==> src/rtl/motion_mask.sv <==
// ============================================================================
// Module      : motion_mask
// Description : Frame-difference threshold followed by 3x3 binary erosion;
//               emits a 0x00/0xFF motion mask with coordinates, 2-clk latency.
//               Optional macro MOTION_CNT_EN builds the per-frame fg_count.
// Revision    : 1.0 - initial release
// ============================================================================
`default_nettype none

module motion_mask #(
  parameter int H_ACTIVE = 640,
  parameter int V_ACTIVE = 480,
  parameter int DIFF_TH  = 30
) (
  input  logic        clk,
  input  logic        rst,
  input  logic        lcd_clken,
  input  logic [10:0] lcd_xpos,
  input  logic [10:0] lcd_ypos,
  input  logic [7:0]  sys_data_out1,
  input  logic [7:0]  sys_data_out2,
  output logic        mask_clken,
  output logic [10:0] mask_xpos,
  output logic [10:0] mask_ypos,
  output logic [7:0]  mask_data,
  output logic [18:0] fg_count
);

  localparam int          C_XW = (H_ACTIVE > 1) ? $clog2(H_ACTIVE) : 1;
  localparam logic [10:0] C_H  = 11'(H_ACTIVE);
  localparam logic [10:0] C_V  = 11'(V_ACTIVE);
  localparam logic [7:0]  C_TH = 8'(DIFF_TH);

  // ---------------- stage 1: difference and threshold ----------------
  logic [8:0] w_diff;
  logic [7:0] w_mag;
  logic       w_in_range;

  assign w_diff     = {1'b0, sys_data_out1} - {1'b0, sys_data_out2};
  assign w_mag      = w_diff[8] ? 8'(-w_diff) : w_diff[7:0];
  assign w_in_range = (lcd_xpos < C_H) && (lcd_ypos < C_V);

  logic        r_vld;
  logic        r_bin;
  logic        r_inr;
  logic [10:0] r_x;
  logic [10:0] r_y;

  always_ff @(posedge clk or posedge rst) begin
    if (rst) begin
      r_vld <= 1'b0;
      r_bin <= 1'b0;
      r_inr <= 1'b0;
      r_x   <= '0;
      r_y   <= '0;
    end else begin
      r_vld <= lcd_clken;
      if (lcd_clken) begin
        r_bin <= w_in_range && (w_mag > C_TH);
        r_inr <= w_in_range;
        r_x   <= lcd_xpos;
        r_y   <= lcd_ypos;
      end
    end
  end

  // ---------------- stage 2: line buffers and 3x3 window ----------------
  logic            r_lb1 [H_ACTIVE];
  logic            r_lb2 [H_ACTIVE];
  logic [C_XW-1:0] w_idx;
  logic            w_col_top;
  logic            w_col_mid;

  assign w_idx     = r_x[C_XW-1:0];
  assign w_col_top = r_inr ? r_lb2[w_idx] : 1'b0;
  assign w_col_mid = r_inr ? r_lb1[w_idx] : 1'b0;

  // Storage is left unreset: rows 0/1 of every frame are masked by the border.
  always_ff @(posedge clk) begin
    if (r_vld && r_inr) begin
      r_lb2[w_idx] <= r_lb1[w_idx];
      r_lb1[w_idx] <= r_bin;
    end
  end

  logic [2:0] r_top, r_mid, r_bot;
  logic [2:0] w_top_n, w_mid_n, w_bot_n;
  logic       w_mask_bit;

  assign w_top_n    = {r_top[1:0], w_col_top};
  assign w_mid_n    = {r_mid[1:0], w_col_mid};
  assign w_bot_n    = {r_bot[1:0], r_bin};
  assign w_mask_bit = (&{w_top_n, w_mid_n, w_bot_n}) && r_inr
                      && (r_x >= 11'd2) && (r_y >= 11'd2);

  always_ff @(posedge clk or posedge rst) begin
    if (rst) begin
      r_top      <= '0;
      r_mid      <= '0;
      r_bot      <= '0;
      mask_clken <= 1'b0;
      mask_xpos  <= '0;
      mask_ypos  <= '0;
      mask_data  <= '0;
    end else if (r_vld) begin
      r_top      <= w_top_n;
      r_mid      <= w_mid_n;
      r_bot      <= w_bot_n;
      mask_clken <= 1'b1;
      mask_xpos  <= r_x;
      mask_ypos  <= r_y;
      mask_data  <= {8{w_mask_bit}};
    end else begin
      mask_clken <= 1'b0;
      mask_data  <= '0;
    end
  end

  // ---------------- optional foreground counter ----------------
`ifdef MOTION_CNT_EN
  localparam logic [10:0] C_XLAST = 11'(H_ACTIVE - 1);
  localparam logic [10:0] C_YLAST = 11'(V_ACTIVE - 1);

  logic [18:0] r_cnt;
  logic [18:0] w_cnt_base;
  logic [18:0] w_cnt_next;

  assign w_cnt_base = ((r_x == 11'd0) && (r_y == 11'd0)) ? 19'd0 : r_cnt;
  assign w_cnt_next = w_cnt_base + {18'd0, w_mask_bit};

  always_ff @(posedge clk or posedge rst) begin
    if (rst) begin
      r_cnt    <= '0;
      fg_count <= '0;
    end else if (r_vld) begin
      r_cnt <= w_cnt_next;
      if ((r_x == C_XLAST) && (r_y == C_YLAST)) begin
        fg_count <= w_cnt_next;
      end
    end
  end
`else
  assign fg_count = '0;
`endif

endmodule

`default_nettype wire

==> config.mk <==
export PLATFORM = asap7
export DESIGN_NAME = motion_mask
export DESIGN_NICKNAME = d
export VERILOG_FILES = /design/src/rtl/motion_mask.sv
export SDC_FILE = /design/constraint.sdc
export NUM_CORES = 2
export LEC_CHECK = 0
export BUFFER_PORTS_ARGS = -buffer_cell BUFx2_ASAP7_75t_R
export CAP_MARGIN = 20
export CELL_PAD_IN_SITES_DETAIL_PLACEMENT = 1
export CELL_PAD_IN_SITES_GLOBAL_PLACEMENT = 1
export CORE_MARGIN = 1
export CORE_UTILIZATION = 35
export CORNER = TC
export DETAILED_ROUTE_END_ITERATION = 7
export PLACE_DENSITY = 0.62
export SLEW_MARGIN = 20
export SYNTH_ARGS = -nofsm -noshare
export SYNTH_HDL_FRONTEND = slang
export SYNTH_SLANG_ARGS = --single-unit
==> constraint.sdc <==
# times in ps, capacitances in fF
create_clock -name clk -period 1120 [get_ports clk]
set_clock_uncertainty 10 [all_clocks]
set_input_delay 56 -clock clk [delete_from_list [all_inputs] [get_ports clk]]
set_output_delay 56 -clock clk [all_outputs]
set_load 1 [all_outputs]
==> out/qor.txt <==
Synth top cells by count = 1,280 x DFFHQNx1, 1,272 x NOR2x1, 884 x INVx1, 854 x AO21x1, 634 x AOI21x1
Pre-CTS setup slack = 359 ps
Hold path start = lcd_xpos[3]
DRT iter0 DRCs = 1,500
Startpoint types = flip-flop
WS Path Type = reg2reg
Final Hold Vio Count = 0
Count of cell types in the netlist = 49
HP Class = in2reg
Worst flop-to-flop path startpoint = r_x[1]
Remaining Overflow, GRT = 0
Non-Filler Cell Area, Final = 1030 sq um
Pin count of the biggest net entering global routing = 131
Num ports = 91
Placed insts = 8,282
Worst vdd ir = 1.61 mV
CP endpoint kind = flip-flop
Vias in the first global route = 63.2k
Vias per inst = 8.36
Layout cell share with drive strength beyond 1 = 0.206
TritonCTS clock tree = built
Drt wl/cell = 3.55 um
Synth area leader = DFFHQNx1
Pwr dens = 3130 nW/um^2
Post-synth ARST share = 0.0412
Root Driver = BUFx16f
Max Fclk = 1.19 GHz
NumNets Final = 7,901
Worst Setup SP = r_x[1]
CTS clk-pin slew, worst paths = 16 ps
Ys flop type = DFFHQNx1
Ant. Diodes = 0
Setup TNS = 0 ps
Count leader, synth = DFFHQNx1
Die X = 54.9 um
Via count = 71.1k
Die Y = 54.9 um
Worst slew pin tran = 302 ps
Total power draw = 3.21 mW
Max-cap viol count = 0
Synth Cell Area = 980 sq um
Number of fill cells in the layout = 16.1k
Die footprint = 3020 sq um
Sequential area share after synthesis = 0.402
CORE AREA = 2780 sq um
Final Wtd Congestion = 0.578
Synth area leaders = DFFHQNx1 38%, NOR2x1 11%, AO21x1 7.6%
Post-DRT Antenna Nets = 0
Run status = complete, no violations
Max Slew Vio Count = 0
Num rows = 195
CP Max Fanout = 92
M4 WL = 2.61 mm
Number of detailed-route iterations in the first pass = 5
Hpwl dp = 18.5 mm
Area grow syn2layout = 4.64%
PortBufs = 71
Pleak = 961 nW
Clk sink count = 1,335
Final WS setup = 279 ps
#FFs+latches synth = 1,335
Final WL = 30.2 mm
Worst EP arrival = 919 ps
Residual DRC count = 0
Initial core utilization = 0.352
Fin crit period = 841 ps
Crit path required time = 1198 ps
WL M3 = 14.6 mm
Syn avg cell area = 0.122 sq um
Final Cycle Share = 0.751
First-pass GRT wire length = 42.0 mm
M2 wire length = 12.4 mm
CTS Buf Count = 78
Syn Inst Count = 8,004
RSZ-0062 raised after global routing = false
Fin cells = 8,503
GR Util All Layers = 0.116
Placed Instance Area = 975 sq um
Htree depth = 3
Final setup viols = 0
Clk Latency, worst-skew pair = 103 ps
Slew HR = 0.0564
Yosys top cell area share = 0.381
Ys Warns = 1
Longest Clk Path Bufs = 3
-- critical path, stage by stage (launching register included) --
cell         delay (ps)
DFFASRHQNx1          93
BUFx6f               56
BUFx6f               51
OA211x2              87
OR4x1                40
OA211x2              38
OR4x1                48
AOI21x1              17
AOI221x1             44
OA31x2               65
BUFx16f              40
BUFx6f               41
AO21x1               39
-- cells in the final DEF, fill, tap and decap left out, types with 35 or more instances in the layout --
cell type,n
INVx1,882
AO33x2,39
BUFx2,159
TIEHIx1,55
AND3x1,302
NOR2x1,1272
AO21x1,854
AND2x2,551
DFFHQNx1,1280
AOI21x1,634
OR2x2,39
DFFASRHQNx1,55
BUFx3,87
OA211x2,359
AO32x1,35
OA21x2,176
OR4x1,51
NAND2x1,591
OAI21x1,58
BUFx24,79
OR3x1,95
-- sequential cells by signal (all words and copies together), names as in the netlist --
signal / cells
mask_clken: 1
r_bot: 2
mask_ypos: 11
r_mid: 2
r_y: 11
mask_data: 1
r_lb2: 640
mask_xpos: 11
r_bin: 1
r_top: 2
r_lb1: 640
r_vld: 1
r_inr: 1
r_x: 11
-- what timing repair did --
item | 4_1_cts | 5_1_grt
endpoints found under the hold margin | 80 | 0
resized for setup | 0 | 0
hold buffers | 75 | 0
setup buffers | 0 | 0
-- per-layer routing --
| layer | up-vias | GRT usage | share of wire |
|---|---|---|---|
| M5 | 12 | 0.0138 | 0.017 |
| M4 | 359 | 0.0289 | 0.086 |
| M1 | 25800 | - | - |
| M7 | - | 0 | 0 |
| M6 | 0 | 0.00121 | 0.0012 |
| M3 | 3578 | 0.238 | 0.48 |
| M2 | 41400 | 0.281 | 0.41 |
-- final timing paths --
kind,cells after the start,slack (ps),to
max,12,279,r_lb2[460]
min,6,22,r_x[3]
max reg2reg,12,279,r_lb2[460]
min reg2reg,1,42,r_lb1[29]
max in group asynchronous,5,1013,r_x[3]
min in group asynchronous,5,26,mask_clken
-- per-stage QoR --
| step | hold WS (ps) | utilization |
|---|---|---|
| floorplan | 35.6 | - |
| global placement | 42.2 | 0.350 |
| detailed placement | 42.3 | 0.350 |
| CTS | 0.278 | 0.368 |
| global route | 12.6 | 0.368 |
| finish | 21.5 | 0.368 |
-- area by class of cell --
cell class	instances	area, sq um	share of cell area
tap	587	17.1	0.0167
clock buffer	124	41.1	0.0401
multi-input combinational	5213	504	0.491
timing repair buffer	268	25.3	0.0247
inverter	887	39.0	0.0381
clock inverter	15	1.69	0.00165
tie	74	3.24	0.00316
sequential	1335	394	0.384
-- report_power, final --
group	leakage (nW)	switching, mW	internal [mW]
Sequential	285	0.0110	1.42
Clock	67.3	0.538	0.819
Combinational	608	0.282	0.138
-- kinds of logic after synthesis --
| logic type | count (synthesis) | share of synthesized area |
|---|---|---|
| AO/OA/AOI/OAI | 2254 | 0.247 |
| XOR/XNOR | 11 | 0.00180 |
| adder cells (fa/ha/maj) | 9 | 0.00143 |
| buffers and inverters | 1454 | 0.0836 |
| flip-flops | 1335 | 0.402 |
| other | 2 | 0.0000893 |
| AND/OR/NAND/NOR | 2939 | 0.264 |
No activity file was read; power rests on OpenSTA's default activity.
